**src/rtl/score_keeper.sv**
```systemverilog
// -----------------------------------------------------------------------------
// score_keeper
//
// Game-control stage that sits directly upstream of the 7-segment score
// display. One game is ROUNDS rounds long. Each round requests a new target
// colour (new_target pulse), then waits for either a debounced player press
// or a round timeout counted in `tick` pulses. A press while `match` is high
// scores a point (saturating at MAX_SCORE). After the last round game_over
// rises and the final score is held until the next start.
//
// Ports
//   clk          : system clock, all state on the rising edge
//   reset        : asynchronous active-low reset
//   start        : raw asynchronous start switch (game starts on its
//                  synchronized rising edge; not debounced)
//   btn          : raw asynchronous, bouncing player button
//   match        : synchronous level, player selection equals target;
//                  sampled on the press cycle
//   tick         : synchronous one-cycle round timebase enable
//   score        : current score 0..MAX_SCORE, feeds the display
//   new_target   : one-cycle request for a new target colour
//   round_active : high while waiting for a press or timeout
//   game_over    : high once all rounds are complete
//   round_num    : number of completed rounds in the current game
//   state_dbg    : current FSM state, exposed for debug and checkers
//
// Interface semantics: every output is a plain registered level or pulse.
// There is no backpressure anywhere; new_target is a fire-and-forget pulse
// that the colour generator must accept in the cycle it is asserted.
// -----------------------------------------------------------------------------
module score_keeper #(
  parameter int MAX_SCORE       = 16,
  parameter int ROUNDS          = 16,
  parameter int ROUND_TICKS     = 3,
  parameter int DEBOUNCE_CYCLES = 4
) (
  input  logic                          clk,
  input  logic                          reset,
  input  logic                          start,
  input  logic                          btn,
  input  logic                          match,
  input  logic                          tick,
  output logic [4:0]                    score,
  output logic                          new_target,
  output logic                          round_active,
  output logic                          game_over,
  output logic [$clog2(ROUNDS+1)-1:0]   round_num,
  output logic [2:0]                    state_dbg
);

  // Counter widths sized so the terminal values always fit.
  localparam int RW = $clog2(ROUNDS + 1);
  localparam int TW = $clog2(ROUND_TICKS + 1);
  localparam int DW = $clog2(DEBOUNCE_CYCLES + 1);

  localparam logic [4:0]    SCORE_MAX   = 5'(MAX_SCORE);
  localparam logic [RW-1:0] ROUND_LIMIT = RW'(ROUNDS);
  localparam logic [TW-1:0] TICK_LAST   = TW'(ROUND_TICKS - 1);
  localparam logic [DW-1:0] DB_LAST     = DW'(DEBOUNCE_CYCLES - 1);

  typedef enum logic [2:0] {
    S_IDLE = 3'd0,
    S_ARM  = 3'd1,
    S_WAIT = 3'd2,
    S_NEXT = 3'd3,
    S_DONE = 3'd4
  } state_t;

  state_t state;

  // ---------------------------------------------------------------------------
  // Input synchronizers. start_prev holds the previous synchronized start
  // value so a rising edge can be formed without a third metastability stage.
  // ---------------------------------------------------------------------------
  logic btn_s1;
  logic btn_s2;
  logic start_s1;
  logic start_s2;
  logic start_prev;

  always_ff @(posedge clk or negedge reset) begin
    if (!reset) begin
      btn_s1     <= 1'b0;
      btn_s2     <= 1'b0;
      start_s1   <= 1'b0;
      start_s2   <= 1'b0;
      start_prev <= 1'b0;
    end else begin
      btn_s1     <= btn;
      btn_s2     <= btn_s1;
      start_s1   <= start;
      start_s2   <= start_s1;
      start_prev <= start_s2;
    end
  end

  logic start_edge;
  assign start_edge = start_s2 & ~start_prev;

  // ---------------------------------------------------------------------------
  // Button debounce. The counter measures how many consecutive cycles the
  // synchronized button has disagreed with the accepted level; any agreeing
  // sample restarts the count. The level flips on the DEBOUNCE_CYCLES-th
  // disagreeing sample, so shorter glitches never reach the FSM.
  // ---------------------------------------------------------------------------
  logic [DW-1:0] db_cnt;
  logic          db_level;
  logic          db_prev;

  always_ff @(posedge clk or negedge reset) begin
    if (!reset) begin
      db_cnt   <= '0;
      db_level <= 1'b0;
      db_prev  <= 1'b0;
    end else begin
      db_prev <= db_level;
      if (btn_s2 != db_level) begin
        if (db_cnt == DB_LAST) begin
          db_level <= btn_s2;
          db_cnt   <= '0;
        end else begin
          db_cnt <= db_cnt + DW'(1);
        end
      end else begin
        db_cnt <= '0;
      end
    end
  end

  // One-cycle pulse on each accepted 0->1 transition of the button.
  logic press;
  assign press = db_level & ~db_prev;

  // ---------------------------------------------------------------------------
  // Game FSM. All outputs are registered: each output is set on the edge that
  // enters the state in which it must be visible, so they line up with
  // state_dbg without any combinational decode.
  // ---------------------------------------------------------------------------
  logic [TW-1:0] tick_cnt;
  logic [RW-1:0] round_inc;
  logic [4:0]    score_inc;

  assign round_inc = round_num + RW'(1);
  // Saturating increment: once at MAX_SCORE further hits are absorbed.
  assign score_inc = (score >= SCORE_MAX) ? SCORE_MAX : score + 5'd1;

  always_ff @(posedge clk or negedge reset) begin
    if (!reset) begin
      state        <= S_IDLE;
      score        <= '0;
      new_target   <= 1'b0;
      round_active <= 1'b0;
      game_over    <= 1'b0;
      round_num    <= '0;
      tick_cnt     <= '0;
    end else begin
      case (state)
        S_IDLE: begin
          if (start_edge) begin
            state      <= S_ARM;
            score      <= '0;
            round_num  <= '0;
            new_target <= 1'b1;
          end
        end

        S_ARM: begin
          // Single cycle: the new_target pulse is visible here, then the
          // round opens with a fresh tick budget.
          new_target   <= 1'b0;
          tick_cnt     <= '0;
          round_active <= 1'b1;
          state        <= S_WAIT;
        end

        S_WAIT: begin
          // A press is checked first so that a press landing on the same
          // cycle as the timeout tick is still scored.
          if (press) begin
            if (match) begin
              score <= score_inc;
            end
            round_active <= 1'b0;
            state        <= S_NEXT;
          end else if (tick) begin
            if (tick_cnt == TICK_LAST) begin
              round_active <= 1'b0;
              state        <= S_NEXT;
            end else begin
              tick_cnt <= tick_cnt + TW'(1);
            end
          end
        end

        S_NEXT: begin
          round_num <= round_inc;
          if (round_inc == ROUND_LIMIT) begin
            game_over <= 1'b1;
            state     <= S_DONE;
          end else begin
            new_target <= 1'b1;
            state      <= S_ARM;
          end
        end

        S_DONE: begin
          // Final score and round count are held; presses and ticks have no
          // effect. A new start edge begins the next game directly.
          if (start_edge) begin
            game_over  <= 1'b0;
            score      <= '0;
            round_num  <= '0;
            new_target <= 1'b1;
            state      <= S_ARM;
          end
        end

        default: begin
          state        <= S_IDLE;
          new_target   <= 1'b0;
          round_active <= 1'b0;
          game_over    <= 1'b0;
        end
      endcase
    end
  end

  assign state_dbg = state;

endmodule

```
**config.mk**
```make
export PLATFORM = ihp-sg13g2
export DESIGN_NAME = score_keeper
export DESIGN_NICKNAME = d
export VERILOG_FILES = /design/src/rtl/score_keeper.sv
export SDC_FILE = /design/constraint.sdc
export NUM_CORES = 1
export LEC_CHECK = 0
export ABC_AREA = 0
export BUFFER_PORTS_ARGS = -buffer_cell sg13g2_buf_4
export CAP_MARGIN = 20
export CORE_UTILIZATION = 23
export DETAILED_ROUTE_END_ITERATION = 10
export HOLD_SLACK_MARGIN = 0.08
export PLACE_DENSITY_LB_ADDON = 0.05
export SLEW_MARGIN = 0
export SYNTH_ARGS = -nofsm -noshare
export SYNTH_HDL_FRONTEND = slang
export SYNTH_SLANG_ARGS = --single-unit
```
**constraint.sdc**
```tcl
create_clock -name clk -period 2.6 [get_ports clk]
set_input_delay 0.39 -clock clk [delete_from_list [all_inputs] [get_ports clk]]
set_output_delay 0.39 -clock clk [all_outputs]
set_load 0.005 [all_outputs]
```
**ihp-sg13g2_excerpts/config.mk**
```make
# Excerpt of ihp-sg13g2/config.mk
# A value set with ?= is a default, which the design's own settings replace.
export DONT_USE_CELLS += \
sg13g2_lgcp_1 \
sg13g2_sighold \
sg13g2_slgcp_1 \
sg13g2_dfrbp_2
export IO_PLACER_V ?= Metal2
export IO_PLACER_H ?= Metal3
export MIN_ROUTING_LAYER    ?= Metal2
export MAX_ROUTING_LAYER    ?= Metal5
```
**ihp-sg13g2_excerpts/tech.lef**
```lef
# Excerpt of ihp-sg13g2/lef/sg13g2_tech.lef
LAYER Metal1
  TYPE ROUTING ;
  DIRECTION HORIZONTAL ;
  PITCH 0.42 ;
  WIDTH 0.16 ;
END Metal1
LAYER Metal2
  TYPE ROUTING ;
  DIRECTION VERTICAL ;
  PITCH 0.48 ;
  WIDTH 0.20 ;
END Metal2
LAYER Metal3
  TYPE ROUTING ;
  DIRECTION HORIZONTAL ;
  PITCH 0.42 ;
  WIDTH 0.20 ;
END Metal3
LAYER Metal4
  TYPE ROUTING ;
  DIRECTION VERTICAL ;
  PITCH 0.48 ;
  WIDTH 0.20 ;
END Metal4
LAYER Metal5
  TYPE ROUTING ;
  DIRECTION HORIZONTAL ;
  PITCH 0.42 ;
  WIDTH 0.20 ;
END Metal5
# Excerpt of ihp-sg13g2/lef/sg13g2_stdcell.lef
SITE CoreSite
  CLASS CORE ;
  SIZE 0.48 BY 3.78 ;
END CoreSite
```
**ihp-sg13g2_excerpts/setRC.tcl**
```tcl
# Excerpt of ihp-sg13g2/setRC.tcl
# Resistance in kohm and capacitance in pF, per um of wire. Final timing uses extracted values instead.
set_layer_rc -layer Metal2 -resistance 2.53519E-03 -capacitance 1.69121E-04
set_layer_rc -layer Metal3 -resistance 1.54329E-03 -capacitance 1.82832E-04
set_layer_rc -layer Metal4 -resistance 6.31424E-04 -capacitance 1.66454E-04
set_layer_rc -layer Metal5 -resistance 6.84051E-04 -capacitance 8.57431E-05
set_wire_rc -signal -resistance 2.07259E-03 -capacitance 1.73072E-04
set_wire_rc -clock -resistance 2.48603E-03 -capacitance 1.44812E-04
```
**ihp-sg13g2_excerpts/cells.lib**
```liberty
/* Parts of the Liberty data used for synthesis and timing (excerpt, values as in the source).
   Cells: for some kinds of gate, the type with the most total area after synthesis of run 1. Some
   cells of the worst setup path after layout of run 1 are included. Delay tables are given for some
   arcs of that path, cut to the rows and columns near its slews and loads. Where several tables fit
   an arc's edges, the slowest sets its delay; tables that set no delay on this path are left out.
   Further tables are examples, with their first few index points only. Everything else is left out.
   */
/* ihp-sg13g2/lib/sg13g2_stdcell_typ_1p20V_25C.lib */
library (sg13g2_stdcell_typ_1p20V_25C) {
  delay_model : table_lookup;
  capacitive_load_unit (1,pf);
  leakage_power_unit : "1pW";
  time_unit : "1ns";
  voltage_unit : "1V";
  input_threshold_pct_fall : 50;
  input_threshold_pct_rise : 50;
  nom_temperature : 25;
  nom_voltage : 1.2;
  output_threshold_pct_fall : 50;
  output_threshold_pct_rise : 50;
  slew_lower_threshold_pct_fall : 20;
  slew_lower_threshold_pct_rise : 20;
  slew_upper_threshold_pct_fall : 80;
  slew_upper_threshold_pct_rise : 80;
  operating_conditions (sg13g2_stdcell_typ_1p20V_25C) {
    process : 1;
    temperature : 25;
    voltage : 1.2;
  }
  power_lut_template (POWER_7x7ds1) {
    variable_1 : input_transition_time;
    variable_2 : total_output_net_capacitance;
  }
  lu_table_template (TIMING_DELAY_7x7ds1) {
    variable_1 : input_net_transition;
    variable_2 : total_output_net_capacitance;
  }
  power_lut_template (passive_POWER_7x1ds1) {
    variable_1 : input_transition_time;
  }
  cell (sg13g2_a21o_1) {
    area : 12.7008;
    cell_leakage_power : 158.296;
    pin (X) {
      direction : "output";
      function : "((A1*A2)+B1)";
    }
    pin (A1) {
      direction : "input";
      capacitance : 0.00271758;
    }
    pin (A2) {
      direction : "input";
      capacitance : 0.00280734;
    }
    pin (B1) {
      direction : "input";
      capacitance : 0.00263163;
    }
  }
  cell (sg13g2_buf_1) {
    area : 7.2576;
    pin (X) {
      direction : "output";
      function : "A";
      timing () {
        related_pin : "A";
        timing_sense : positive_unate;
        timing_type : combinational;
        cell_rise (TIMING_DELAY_7x7ds1) {
          index_1 ("0.0186, 0.0966");
          index_2 ("0.039, 0.0648");
          values ( \
            "0.158891, 0.230819", \
            "0.192875, 0.26469" \
          );
        }
      }
    }
    pin (A) {
      direction : "input";
      capacitance : 0.00226339;
    }
  }
  cell (sg13g2_dfrbpq_1) {
    area : 48.9888;
    cell_leakage_power : 510.516;
    pin (Q) {
      direction : "output";
      function : "IQ";
      timing () {
        related_pin : "CLK";
        timing_sense : non_unate;
        timing_type : rising_edge;
        cell_rise (TIMING_DELAY_7x7ds1) {
          index_1 ("0.0186, 0.0966, 0.174");
          index_2 ("0.001, 0.0234");
          values ( \
            "0.156312, 0.221556", \
            "0.193883, 0.259702", \
            "0.219552, 0.28525" \
          );
        }
      }
    }
    pin (CLK) {
      direction : "input";
      capacitance : 0.00276968;
      internal_power () {
        rise_power (passive_POWER_7x1ds1) {
          index_1 ("0.0186, 0.0966");
          values ( \
            "0.0110468, 0.0106605" \
          );
        }
      }
    }
    pin (D) {
      direction : "input";
      capacitance : 0.00141962;
    }
    pin (RESET_B) {
      direction : "input";
      capacitance : 0.00508666;
    }
    ff (IQ,IQN) {
      clear : "RESET_B'";
      clocked_on : "CLK";
      next_state : "D";
    }
  }
  cell (sg13g2_nand2_1) {
    area : 7.2576;
    cell_leakage_power : 81.2456;
    pin (Y) {
      direction : "output";
      function : "!(A*B)";
    }
    pin (A) {
      direction : "input";
      capacitance : 0.00288593;
    }
    pin (B) {
      direction : "input";
      capacitance : 0.00297812;
    }
  }
  cell (sg13g2_nand3b_1) {
    area : 12.7008;
    pin (Y) {
      direction : "output";
      function : "!(!A_N*B*C)";
      timing () {
        related_pin : "C";
        timing_sense : negative_unate;
        timing_type : combinational;
        cell_fall (TIMING_DELAY_7x7ds1) {
          index_1 ("0.0966, 0.174, 0.3294, 0.6408");
          index_2 ("0.039, 0.0648, 0.108");
          values ( \
            "0.320666, 0.475036, 0.733121", \
            "0.347963, 0.502714, 0.761096", \
            "0.3982, 0.556315, 0.81563", \
            "0.48493, 0.655241, 0.923731" \
          );
        }
      }
    }
    pin (A_N) {
      direction : "input";
      capacitance : 0.00222256;
    }
    pin (B) {
      direction : "input";
      capacitance : 0.00297309;
    }
    pin (C) {
      direction : "input";
      capacitance : 0.00298984;
    }
  }
  cell (sg13g2_nor2_1) {
    area : 7.2576;
    cell_leakage_power : 82.9235;
    pin (Y) {
      direction : "output";
      function : "!(A+B)";
      timing () {
        related_pin : "B";
        timing_sense : negative_unate;
        timing_type : combinational;
        cell_rise (TIMING_DELAY_7x7ds1) {
          index_1 ("0.3294, 0.6408");
          index_2 ("0.001, 0.0234, 0.039");
          values ( \
            "0.0875366, 0.294866, 0.395804", \
            "0.110238, 0.382659, 0.507416" \
          );
        }
      }
    }
    pin (A) {
      direction : "input";
      capacitance : 0.00304068;
    }
    pin (B) {
      direction : "input";
      capacitance : 0.00291906;
    }
  }
  cell (sg13g2_o21ai_1) {
    area : 9.072;
    cell_leakage_power : 126.64;
    pin (Y) {
      direction : "output";
      function : "!((A1+A2)*B1)";
      timing () {
        related_pin : "A2";
        timing_sense : negative_unate;
        timing_type : combinational;
        cell_fall (TIMING_DELAY_7x7ds1) {
          index_1 ("0.0966, 0.174");
          index_2 ("0.001, 0.0234, 0.039");
          values ( \
            "0.0625656, 0.168741, 0.233757", \
            "0.0752713, 0.197652, 0.26575" \
          );
        }
      }
      timing () {
        related_pin : "B1";
        timing_sense : negative_unate;
        timing_type : combinational;
        when : "(!A1 * A2)";
        cell_rise (TIMING_DELAY_7x7ds1) {
          index_1 ("0.0186, 0.0966, 0.174");
          index_2 ("0.001, 0.0234, 0.039");
          values ( \
            "0.0262113, 0.103863, 0.156151", \
            "0.049992, 0.147256, 0.200681", \
            "0.0625123, 0.18345, 0.241251" \
          );
        }
      }
      internal_power () {
        related_pin : "B1";
        rise_power (POWER_7x7ds1) {
          index_1 ("0.0186, 0.0966, 0.174");
          index_2 ("0.001, 0.0234");
          values ( \
            "0.00172614, 0.00224959", \
            "0.00156982, 0.00200902", \
            "0.00172095, 0.00186158" \
          );
        }
      }
    }
    pin (A1) {
      direction : "input";
      capacitance : 0.00337155;
    }
    pin (A2) {
      direction : "input";
      capacitance : 0.0033406;
    }
    pin (B1) {
      direction : "input";
      capacitance : 0.00320963;
    }
  }
}
```
# == After elaboration in Yosys (flattened, before gate mapping) ==
# Index checks and enable logic that the tools add are counted.
# Widths: inputs -> output; s select.
# totals
ff_bits,28
inputBits,6
out_inout_bits,16
word_cells,89
# classes
n_addsub,4
order_cmp,1
eq_ne,19
mux,28
bitwise,7
n_reduce_logical,15
# ops
op,n
$mux 3,7
$mux 5,4
$pmux 5 s2,2
$ne 2x2->1 const B,8
$pmux 3 s4,1
$reduce_and 3->1,4
$add 5x1->5 const B,2
$eq 3x2->1 const B,3
$pmux 1 s3,3
$reduce_and 4->1,2
$mux 1,7
$mux 2,3
$ne 3x3->1 const B,2
$reduce_bool 2->1,3
$reduce_or 3->1,2
$eq 5x5->1 const B,1
$ge 5x5->1 const B,1
$not 1->1,5
$pmux 2 s2,1
$reduce_and 2->1,2
$add 3x1->3 const B,1
$eq 3x1->1 const B,1
$eq 3x3->1 const B,1
$logic_not 3->1,1
6 further kinds,7

# == Longest topological paths before layout ==
# Gate-level depths: netlist of run 1.
# logic_depth
ltp_word,5
ltp_mapped,6

# == Least setup slack after synthesis of run 1 ==
# Ideal clock, no wire load.
# synth_path
path_type,reg2reg
startpoint,register state[1] (netlist: state_dbg[1])
endpoint,register score[2]
setup_time_ps,119
t_arrival_ps,810
required_ps,2481
setup_slack_ps,1672
stages_incl_launch_ff,6
path_buffers,1
period_less_slack_ps,928
path_cell_list,dfrbpq_1 -> buf_8 -> nor2b_2 -> nand4_1 -> and3_1 -> a21o_1
# synth_between
elab_chain_len,4
elab_cells_between_ends,10
# synth_rtl
element,line,source
from (decl),69,state_t state;
from (signal assigned),149,state <= S_IDLE;
from (signal assigned),160,state <= S_ARM;
from (signal assigned),173,state <= S_WAIT;
$eq 3x3->1 / $logic_not 3->1 (equally long branches),157,case (state)
$reduce_or 2->1 (no line),--,
$ne 2x1->1 (no line) / $reduce_bool 2->1 (equally long branches),--,
$reduce_and 4->1 (no line),--,
to (signal assigned),181,score <= score_inc;
to (decl),43,"output logic [4:0] score,"
# Several ways; a longest one is shown, not always the timed one.
# A chain may end at the register's enable or synchronous reset.

# == Final worst setup path of run 1 ==
# layout_path
startpoint,register state[0] (netlist: state_dbg[0])
endpoint,register round_num[1]
# layout_between
elab_chain_len,4
elab_cells_between_ends,8
# layout_rtl
element,line,source
$eq 3x3->1 / $logic_not 3->1 (equally long branches),157,
$reduce_or 2->1 (no line),--,
$ne 2x1->1 (no line) / $reduce_bool 2->1 (equally long branches),--,
$reduce_and 2->1 (no line),--,
to (signal assigned),196,round_num <= round_inc;
to (decl),47,"output logic [$clog2(ROUNDS+1)-1:0] round_num,"
# Several ways; a longest one is shown, not always the timed one.

# == Use of the excerpt's cells after synthesis of run 1 ==
# synth_cells_by_type
cell_type,n,area_um2
dfrbpq_1,28,1371.7
o21ai_1,18,163.3
nor2_1,12,87.1
nand2_1,10,72.6
a21o_1,5,63.5
nand3b_1,5,63.5
buf_1,1,7.3
types not in the excerpt (19),45,488.0
all cells,124,2316.9

# == Cell delays on the worst setup path of the routed design of run 1 ==
# Extracted parasitics: loads include the wires, and delays are computed at the effective capacitance, not at the whole load.
# layout_launch
path_type,reg2reg
launch_clk_at_ns,0.1960
# layout_arcs
cell_type,pins,edges,wire_delay_in_ns,input_slew_ns,fanout,load_pF,cell_delay_ns,t_out_ns
dfrbpq_1,CLK -> Q,rise -> rise,0.0000,0.0516,5,0.0186,0.2235,0.4196
buf_1,A -> X,rise -> rise,0.0001,0.0830,8,0.0424,0.1962,0.6158
nand3b_1,C -> Y,rise -> fall,0.0004,0.1777,7,0.0393,0.3502,0.9665
nor2_1,B -> Y,fall -> rise,0.0012,0.3417,2,0.0074,0.1483,1.1159
o21ai_1,A2 -> Y,rise -> fall,0.0000,0.1291,1,0.0039,0.0827,1.1986
o21ai_1,B1 -> Y,fall -> rise,0.0000,0.0704,1,0.0016,0.0446,1.2433
# layout_path_end
t_arrival_ns,1.2433
required_ns,2.6694
setup_slack_ns,1.4261

==> results.ini, run 1 <==
[worst_setup_path]
r2r_slack_ps=1430
path_max_fanout=8
rr_worst_depth=5
start_kind=register
reg2reg_from=state_dbg[0]
worstReg2RegEnd=round_num[1]
required_ps=2670
end_kind=register
critPathKind=reg -> reg
crit_arrival_ps=1240

[detailed_routing]
ant_nets=0
vias=973
first_pass_iters=4
drc=0
wl_um=4270
vias_per_cell=6.36
drt-wirelength-per-cell_um=27.9
drtIter0Drc=45

[timing]
fin_crit_ps=1170
period_share_pct=45.2
slew_headroom_pct=86.4
fin_setup_tns_ps=0
fmax_mhz=852
finalHoldViolations=0
rsz0062_at_grt=no
finalMaxSlewViolations=0
drv_fanout=0
skew_ps=5.37
worst_pin_slew_ps=342
setup_viol=0

[logic_synthesis]
yosysWarningCount=1
postSynthCellCount=124
synth_fp_nets=130
ys_ff_latch=28
synth_area_per_cell_um2=18.7
synth.distinct_cells=26
syn_area_um2=2320
ys_seq_area_share_pct=59.2

[global_route]
grt_use_total_pct=3.45
grt_max_degree=9
grt_pass1_vias=1018
grt_pass1_wl_um=6710
grt_overflow=0
antenna_found_initial=0

[final_layout]
syn_to_final_growth_pct=16.4
final_cell_area_um2=2700
final_common_cell=dfrbpq_1
multi_input_area_um2=889
diodes=0
n_fill_cell=678
register_area_um2=1370
mostFrequentLayoutCells=dfrbpq_1 (28), buf_4 (26), o21ai_1 (18)
drive_above_1_share_pct=18.3
finalNetCount=161

[pwr]
intPower_uw=1020
cellPowerDensity_nw_per_um2=510
p_sw_share_pct=25.6
p_leak_uw=0.456
clock_power_share_pct=11.8
pwr-share-seq_pct=60.8
switchingPower_uw=352
ir_worst_vdd_mv=2.71
p_comb_share_pct=27.4

[hold_path]
hold_class=reg -> reg
min_from=btn_s1
min_path_cells=0
min_to=btn_s2

[floorplanning]
tap-cell-count=0
fp.dieW_um=135
ios=22
die-height_um=135
row_count=26
die_area_um2=18300
fp.coreArea_um2=9810
start_util_pct=23.6

[clocking]
clkTransAtPathRegs_ps=50
post_cts_resize_count=0
postCtsHoldBufs=0
clk-insertion-delay-late_ps=200
clock-sinks=28
clockRootBuffer=buf_4
htreeDepth=2
post-cts-setup-buffer-count=0
tritoncts=built
clockBufferDepth=2
numCtsBuffers=5

[placed_design]
gp_congestion=0.459
hpwl_um=3260
dpl_cell_area_um2=2630
io_buffers=21

[run]
maxCapViolCount=0

[status]
status=complete, no violations

sequential cells by signal, indices dropped and copies added, names as in the netlist, 2 cells and up:
| name | cells |
|---|---|
| score | 5 |
| tick_cnt | 2 |
| db_cnt | 3 |
| state_dbg | 3 |
| round_num | 5 |
cell usage after synthesis:
library cell | n | share of area, %
and2_1 | 1 | 0.39
nor2_2 | 1 | 0.47
mux2_1 | 1 | 0.78
nand2_1 | 10 | 3.1
nor2_1 | 12 | 3.8
and3_1 | 1 | 0.55
and4_1 | 3 | 1.9
nand3_1 | 5 | 2.0
inv_1 | 3 | 0.70
nand3b_1 | 5 | 2.7
nor2b_2 | 1 | 0.55
nand4_1 | 2 | 0.94
buf_1 | 1 | 0.31
nor2b_1 | 6 | 2.3
xor2_1 | 2 | 1.3
a21oi_1 | 2 | 0.78
o21ai_1 | 18 | 7.0
xnor2_1 | 3 | 1.9
a221oi_1 | 1 | 0.63
nand2b_1 | 4 | 1.6
dfrbpq_1 | 28 | 59
a22oi_1 | 3 | 1.4
a21o_1 | 5 | 2.7
buf_8 | 1 | 1.0
buf_2 | 1 | 0.39
nor3_1 | 4 | 1.6
kinds of logic after synthesis:
| logic type | count (synthesis) | synth area share (%) |
|---|---|---|
| AO/OA/AOI/OAI | 29 | 12.6 |
| XOR/XNOR | 5 | 3.13 |
| multiplexers | 1 | 0.783 |
| AND/OR/NAND/NOR | 55 | 21.8 |
| buffers and inverters | 6 | 2.43 |
| flip-flops | 28 | 59.2 |
stage by stage:
step	std cells	total power [uW]	util, %	setup WS [ps]	hold WS (ps)
floorplan	124	1070	-	1670	184
global placement	148	1240	26.8	1440	185
detailed placement	148	1230	26.8	1430	185
CTS	153	1400	27.5	1410	199
global route	153	1460	27.5	1290	202
finish	153	1380	27.5	1430	198
worst max-delay path, stage by stage, from the launching register on:
cell      delay (ps)
dfrbpq_1         220
buf_1            200
nand3b_1         350
nor2_1           150
o21ai_1           80
o21ai_1           40
worst max-delay path by stage:
stage               slack [ps]            to    startpoint  cells after the start
finish                    1430  round_num[1]  state_dbg[0]                      5
detailed placement        1430  round_num[1]  state_dbg[0]                      5
global placement          1440  round_num[1]  state_dbg[0]                      5
CTS                       1410  round_num[1]  state_dbg[0]                      5
floorplan                 1670      score[2]  state_dbg[1]                      5
global route              1290  round_num[1]  state_dbg[0]                      5
power groups by stage:
| stage | sequential (uW) | combinational, uW | clock (uW) |
|---|---|---|---|
| after floorplan | 823 | 244 | 0 |
| after global placement | 847 | 389 | 0 |
| after detailed placement | 848 | 383 | 0 |
| after CTS | 839 | 386 | 173 |
| after global routing | 853 | 423 | 185 |
| final | 836 | 377 | 162 |
metal layers:
layer / wire length [um] / global-route usage [%] / vias up
Metal3: 1980 / 5.70 / 6
Metal2: 2270 / 8.38 / 447
Metal1: - / - / 520
Metal5: 0 / 0 / -
Metal4: 22 / 0 / 0
area by class of cell:
cell class,instances,share of cell area [%]
Sequential cell,28,50.8
Multi-Input combinational cell,90,33.0
Timing Repair Buffer,27,12.9
Clock buffer,5,2.69
Inverter,3,0.605
Power figures use the tool's default switching activity.
==> run 2, diff against run 1 <==
Clock period 2.6 ns to 1.1 ns, I/O delays scaled along.
==> run 2 against run 1 <==
  * Clock skew about the same
  * Worst hold slack got worse by 48 ps
  * Via count grew 3.0%
  * Register-to-register slack got worse by 1300 ps
  * Power up 140%
  * First-iteration DRC count rose by 8.9%
  * Critical path depth decreased by 1
  * Cell count rose by 7.8%
  * Maximum frequency up 18%
  * Sequential cell count did not move
  * Global-route usage increased by 0.073 points
  * Highest routed layer unchanged
==> results.ini, run 2 (synthesis results as in run 1) <==
[status]
status=complete, no violations  ; unchanged

[final_layout]
n_fill_cell=672  ; was 678
drive_above_1_share_pct=17.0  ; was 18.3%
finalNetCount=173  ; was 161
final_cell_area_um2=2800  ; was 2700 um^2
diodes=0  ; unchanged
syn_to_final_growth_pct=21.0  ; was 16.4%
mostFrequentLayoutCells=dfrbpq_1 (28), buf_4 (26), o21ai_1 (18)  ; unchanged
largest_registers=round_num (5), score (5)  ; unchanged
final_common_cell=dfrbpq_1  ; unchanged

[timing]
worst_pin_slew_ps=304  ; was 342 ps
setup_viol=0  ; unchanged
skew_ps=5.16  ; was 5.37 ps
finalHoldViolations=0  ; unchanged
holdWs_ps=150  ; was 198 ps
period_share_pct=90.8  ; was 45.2%
drv_fanout=0  ; unchanged
slew_headroom_pct=87.9  ; was 86.4%
rsz0062_at_grt=no  ; unchanged
fin_setup_tns_ps=0  ; unchanged
fin_crit_ps=999  ; was 1170 ps
fmax_mhz=1000  ; was 852 MHz
finalMaxSlewViolations=0  ; unchanged

[floorplanning]
start_util_pct=23.6  ; unchanged
die_area_um2=18300  ; unchanged
tap-cell-count=0  ; unchanged
row_count=26  ; unchanged
fp.dieW_um=135  ; unchanged
die-height_um=135  ; unchanged
fp.coreArea_um2=9810  ; unchanged
ios=22  ; unchanged

[global_route]
grt_use_total_pct=3.52  ; was 3.45%
grt_pass1_vias=1059  ; was 1,018
grt_pass1_wl_um=6980  ; was 6710 um
grt_overflow=0  ; unchanged
grt_max_degree=9  ; unchanged
grt_use_metal3_pct=5.19  ; was 5.70%
grt.metal4_usage_pct=0  ; unchanged
use_metal2_pct=9.39  ; was 8.38%
gr-max-usage-layer=Metal2  ; unchanged
antenna_found_initial=0  ; unchanged

[worst_setup_path]
worstReg2RegEnd=score[3]  ; was round_num[1]
crit_chain=nand2b_1 > nor3_1 > nand4_1 > o21ai_1  ; was buf_1 > nand3b_1 > nor2_1 > o21ai_1 > o21ai_1
start_kind=register  ; unchanged
rr_worst_depth=4  ; was 5
cp_slowest_cell=nor3_1  ; was nand3b_1
required_ps=1170  ; was 2670 ps
path_max_fanout=8  ; unchanged
critPathKind=reg -> reg  ; unchanged
r2r_slack_ps=100  ; was 1430 ps
end_kind=register  ; unchanged
crit_arrival_ps=1070  ; was 1240 ps
cpPeakStageDelay_ps=260  ; was 350 ps
reg2reg_from=state_dbg[2]  ; was state_dbg[0]

[clocking]
clockBufferDepth=2  ; unchanged
numCtsBuffers=5  ; unchanged
htreeDepth=2  ; unchanged
clkTransAtPathRegs_ps=50  ; about the same
clockRootBuffer=buf_4  ; unchanged
clk-insertion-delay-late_ps=200  ; about the same
clock-sinks=28  ; unchanged
post_cts_resize_count=0  ; unchanged
tritoncts=built  ; unchanged

[pwr]
cellPowerDensity_nw_per_um2=1180  ; was 510 nW/um^2
ir_worst_vdd_mv=6.71  ; was 2.71 mV
p_leak_uw=0.450  ; was 0.456 uW

[hold_path]
hold_class=in -> reg  ; was reg -> reg
min_path_cells=3  ; was 0
min_from=match  ; was btn_s1
min_to=score[3]  ; was btn_s2

[placed_design]
gp_congestion=0.464  ; was 0.459
hpwl_um=3310  ; was 3260 um
dpl_cell_area_um2=2680  ; was 2630 um^2
io_buffers=21  ; unchanged

[detailed_routing]
wl_um=4320  ; was 4270 um
vias=1002  ; was 973
drt-wirelength-per-cell_um=26.2  ; was 27.9 um
drc=0  ; unchanged
drtIter0Drc=49  ; was 45
ant_nets=0  ; unchanged
first_pass_iters=4  ; unchanged
vias_per_cell=6.07  ; was 6.36

[run]
maxCapViolCount=0  ; unchanged

run 2: changes by cell type in the layout (fill, tap and decap cells not counted):
cell,previous run,this run
buf_1,6,16
dlygate4sd3_1,0,2
run 2: timing repair:
item	in CTS	in global routing
endpoints found under the hold margin	2	0
hold buffers	2	0
setup buffers	0	2
endpoints found under the setup margin	0	3
run 2: layer usage:
layer   wire [um]  vias up
Metal1          -      544
Metal2       2450      448
Metal3       1830       10
Metal4         43        0
Metal5          0        -
run 2: layout make-up:
| cell class | count | area (um^2) | share of cell area [%] |
|---|---|---|---|
| Sequential cell | 28 | 1370 | 48.9 |
| Clock buffer | 5 | 72.6 | 2.59 |
| Multi-Input combinational cell | 90 | 889 | 31.7 |
| Inverter | 3 | 16.3 | 0.583 |
| Timing Repair Buffer | 39 | 454 | 16.2 |
run 2: where the power goes:
group / switching, uW / internal, uW
Sequential: 198 / 1780
Combinational: 442 / 505
Clock: 223 / 169
Total: 864 / 2450
run 2: worst max-delay path by stage:
stage	to	start	depth (start not counted)	slack (ps)
final	score[3]	state_dbg[2]	4	100
after global routing	round_num[1]	state_dbg[0]	4	0.7
after CTS	score[2]	state_dbg[1]	4	70
after detailed placement	score[2]	state_dbg[1]	4	90
after global placement	round_num[1]	start_s2	4	80
after floorplan	score[2]	state_dbg[1]	5	170
run 2: stage by stage:
stage	cells	worst slack, ps	util (%)	total power, uW
2_1_floorplan	124	172	-	2520
5_1_grt	165	0.692	28.6	3520
4_1_cts	163	67.2	28.4	3350
3_5_place_dp	156	86.7	27.3	2950
6_report	165	101	28.6	3310
3_3_place_gp	156	81.1	27.3	2950
run 2: critical path, delay by kind of cell (launching register included):
kind            cells  cell delay [ps]
compound gates      1               60
flops               1              250
simple gates        3              550
==> run 3, diff against run 2 <==
--- a/config.mk
+++ b/config.mk
@@ -9,4 +9,5 @@
 export BUFFER_PORTS_ARGS = -buffer_cell sg13g2_buf_4
 export CAP_MARGIN = 20
+export CORE_MARGIN = 24
 export CORE_UTILIZATION = 23
 export DETAILED_ROUTE_END_ITERATION = 10
==> constraint.sdc (replaced) <==
create_clock -name clk -period 1.1 [get_ports clk]
set_input_delay 0.22 -clock clk [delete_from_list [all_inputs] [get_ports clk]]
set_output_delay 0.22 -clock clk [all_outputs]
set_load 0.005 [all_outputs]
==> run 3 against run 2 <==
  * Routed wire length rose by 2.7%
  * Sequential cell count did not move
  * Cell count fell by 2.4%
  * Via count fell by 2.2%
  * Power rose by 0.22%
  * Maximum frequency rose by 1.5%
  * Worst setup slack improved by 15 ps
  * Count of clock-buffer cells in the layout did not move
  * Utilization rose by 0.50 points
  * Largest power group unchanged
==> results.ini, run 3 (synthesis results as in run 1) <==
[status]
status=complete, no violations  ; unchanged

[timing]
setup_viol=0  ; unchanged
fin_setup_tns_ps=0  ; unchanged
skew_ps=8.96  ; was 5.16 ps
slew_headroom_pct=88.3  ; was 87.9%
period_share_pct=89.4  ; was 90.8%
finalMaxSlewViolations=0  ; unchanged
worst_pin_slew_ps=294  ; was 304 ps
drv_fanout=0  ; unchanged
fin_crit_ps=983  ; was 999 ps
finalHoldViolations=0  ; unchanged
fmax_mhz=1020  ; was 1000 MHz
rsz0062_at_grt=no  ; unchanged

[clocking]
clock-sinks=28  ; unchanged
clockBufferDepth=2  ; unchanged
clkTransAtPathRegs_ps=60  ; was 50 ps
post_cts_resize_count=0  ; unchanged
tritoncts=built  ; unchanged
htreeDepth=2  ; unchanged
clockRootBuffer=buf_4  ; unchanged
post-cts-setup-buffer-count=0  ; unchanged
clk-insertion-delay-late_ps=200  ; about the same
postCtsHoldBufs=0  ; was 2
numCtsBuffers=5  ; unchanged

[pwr]
clock_power_share_pct=11.8  ; about the same
totalPowerFinal_uw=3320  ; was 3310 uW
pwr-share-seq_pct=58.9  ; was 59.6%
p_comb_share_pct=29.3  ; was 28.6%
p_sw_share_pct=26.1  ; about the same
ir_worst_vdd_mv=7.14  ; was 6.71 mV
p_leak_uw=0.432  ; was 0.450 uW
cellPowerDensity_nw_per_um2=1200  ; was 1180 nW/um^2
switchingPower_uw=866  ; was 864 uW
intPower_uw=2450  ; about the same

[global_route]
gr-max-usage-layer=Metal2  ; unchanged
use_metal2_pct=7.24  ; was 9.39%
grt_use_metal3_pct=5.29  ; was 5.19%
grt_pass1_wl_um=7500  ; was 6980 um
grt.metal4_usage_pct=0  ; unchanged
grt_use_total_pct=3.08  ; was 3.52%
grt_pass1_vias=1117  ; was 1,059
antenna_found_initial=0  ; unchanged
grt_max_degree=9  ; unchanged
grt_overflow=0  ; unchanged

[worst_setup_path]
crit_arrival_ps=1080  ; was 1070 ps
critPathKind=reg -> reg  ; unchanged
end_kind=register  ; unchanged
path_max_fanout=5  ; was 8
r2r_slack_ps=120  ; was 100 ps
required_ps=1190  ; was 1170 ps
start_kind=register  ; unchanged

[detailed_routing]
vias_per_cell=6.09  ; was 6.07
drc=0  ; unchanged
ant_nets=0  ; unchanged
drt-wirelength-per-cell_um=27.6  ; was 26.2 um
first_pass_iters=4  ; unchanged
wl_um=4440  ; was 4320 um
drtIter0Drc=35  ; was 49
vias=980  ; was 1,002

[run]
maxCapViolCount=0  ; unchanged

[hold_path]
hold_class=in -> reg  ; unchanged

[floorplanning]
fp.dieW_um=148  ; was 135 um
start_util_pct=24.4  ; was 23.6%
ios=22  ; unchanged
fp.coreArea_um2=9480  ; was 9810 um^2
die-height_um=148  ; was 135 um
row_count=25  ; was 26
die_area_um2=22000  ; was 18,300 um^2
tap-cell-count=0  ; unchanged

[placed_design]
gp_congestion=0.474  ; was 0.464
hpwl_um=3490  ; was 3310 um
io_buffers=21  ; unchanged

[final_layout]
largest_registers=round_num (5), score (5)  ; unchanged
mostFrequentLayoutCells=dfrbpq_1 (28), buf_4 (26), o21ai_1 (18)  ; unchanged
syn_to_final_growth_pct=19.0  ; was 21.0%
drive_above_1_share_pct=17.4  ; was 17.0%
diodes=0  ; unchanged
n_fill_cell=643  ; was 672
finalNetCount=169  ; was 173
final_common_cell=dfrbpq_1  ; unchanged

[run 3: changes by cell type in the layout (fill, tap and decap cells not counted)]
cell / previous run / this run
buf_1: 16 / 14
dlygate4sd3_1: 2 / 0
[run 3: power by group through the flow]
stage	registers, uW	clock network, uW	logic, uW
2_1_floorplan	1940	0	576
3_3_place_gp	1980	0	1000
3_5_place_dp	1980	0	1000
4_1_cts	1960	419	1000
5_1_grt	2000	459	1110
6_report	1960	392	972
[run 3: cell type report]
cell class | count | area [um^2] | share of cell area (%)
clock buffers | 5 | 72.6 | 2.63
inverters | 3 | 16.3 | 0.592
multi-input cells | 90 | 889 | 32.3
flip-flops and latches | 28 | 1370 | 49.8
repair buffers | 35 | 406 | 14.7
[run 3: stage by stage]
step	instance area (um^2)	worst slack (ps)	std cells	utilization [%]	hold WS (ps)
2_1_floorplan	2320	172	124	-	184
3_3_place_gp	2680	126	156	28.3	184
3_5_place_dp	2680	110	156	28.3	185
4_1_cts	2760	118	161	29.1	94.4
5_1_grt	2760	5.24	161	29.1	83.1
6_report	2760	117	161	29.1	107
[run 3: path summary, 6_finish.rpt]
path,from,depth (start not counted),to
setup / recovery,state_dbg[1],4,score[2]
hold reg to reg,btn_s1,0,btn_s2
min in group asynchronous,reset,1,start_prev
hold / removal,start,1,start_s1
max in group asynchronous,reset,2,new_target
setup reg to reg,state_dbg[1],4,score[2]
[run 3: metal layers]
layer / routed length, um / part of all wire, %
Metal5: 0 / 0
Metal4: 8 / 0.18
Metal3: 2120 / 48
Metal2: 2310 / 52
[run 3: worst max-delay path: stages, from the launching register on]
cell and delay [ps]:
dfrbpq_1 220, nor2b_2 180, nand4_1 240, and3_1 150, a21o_1 100
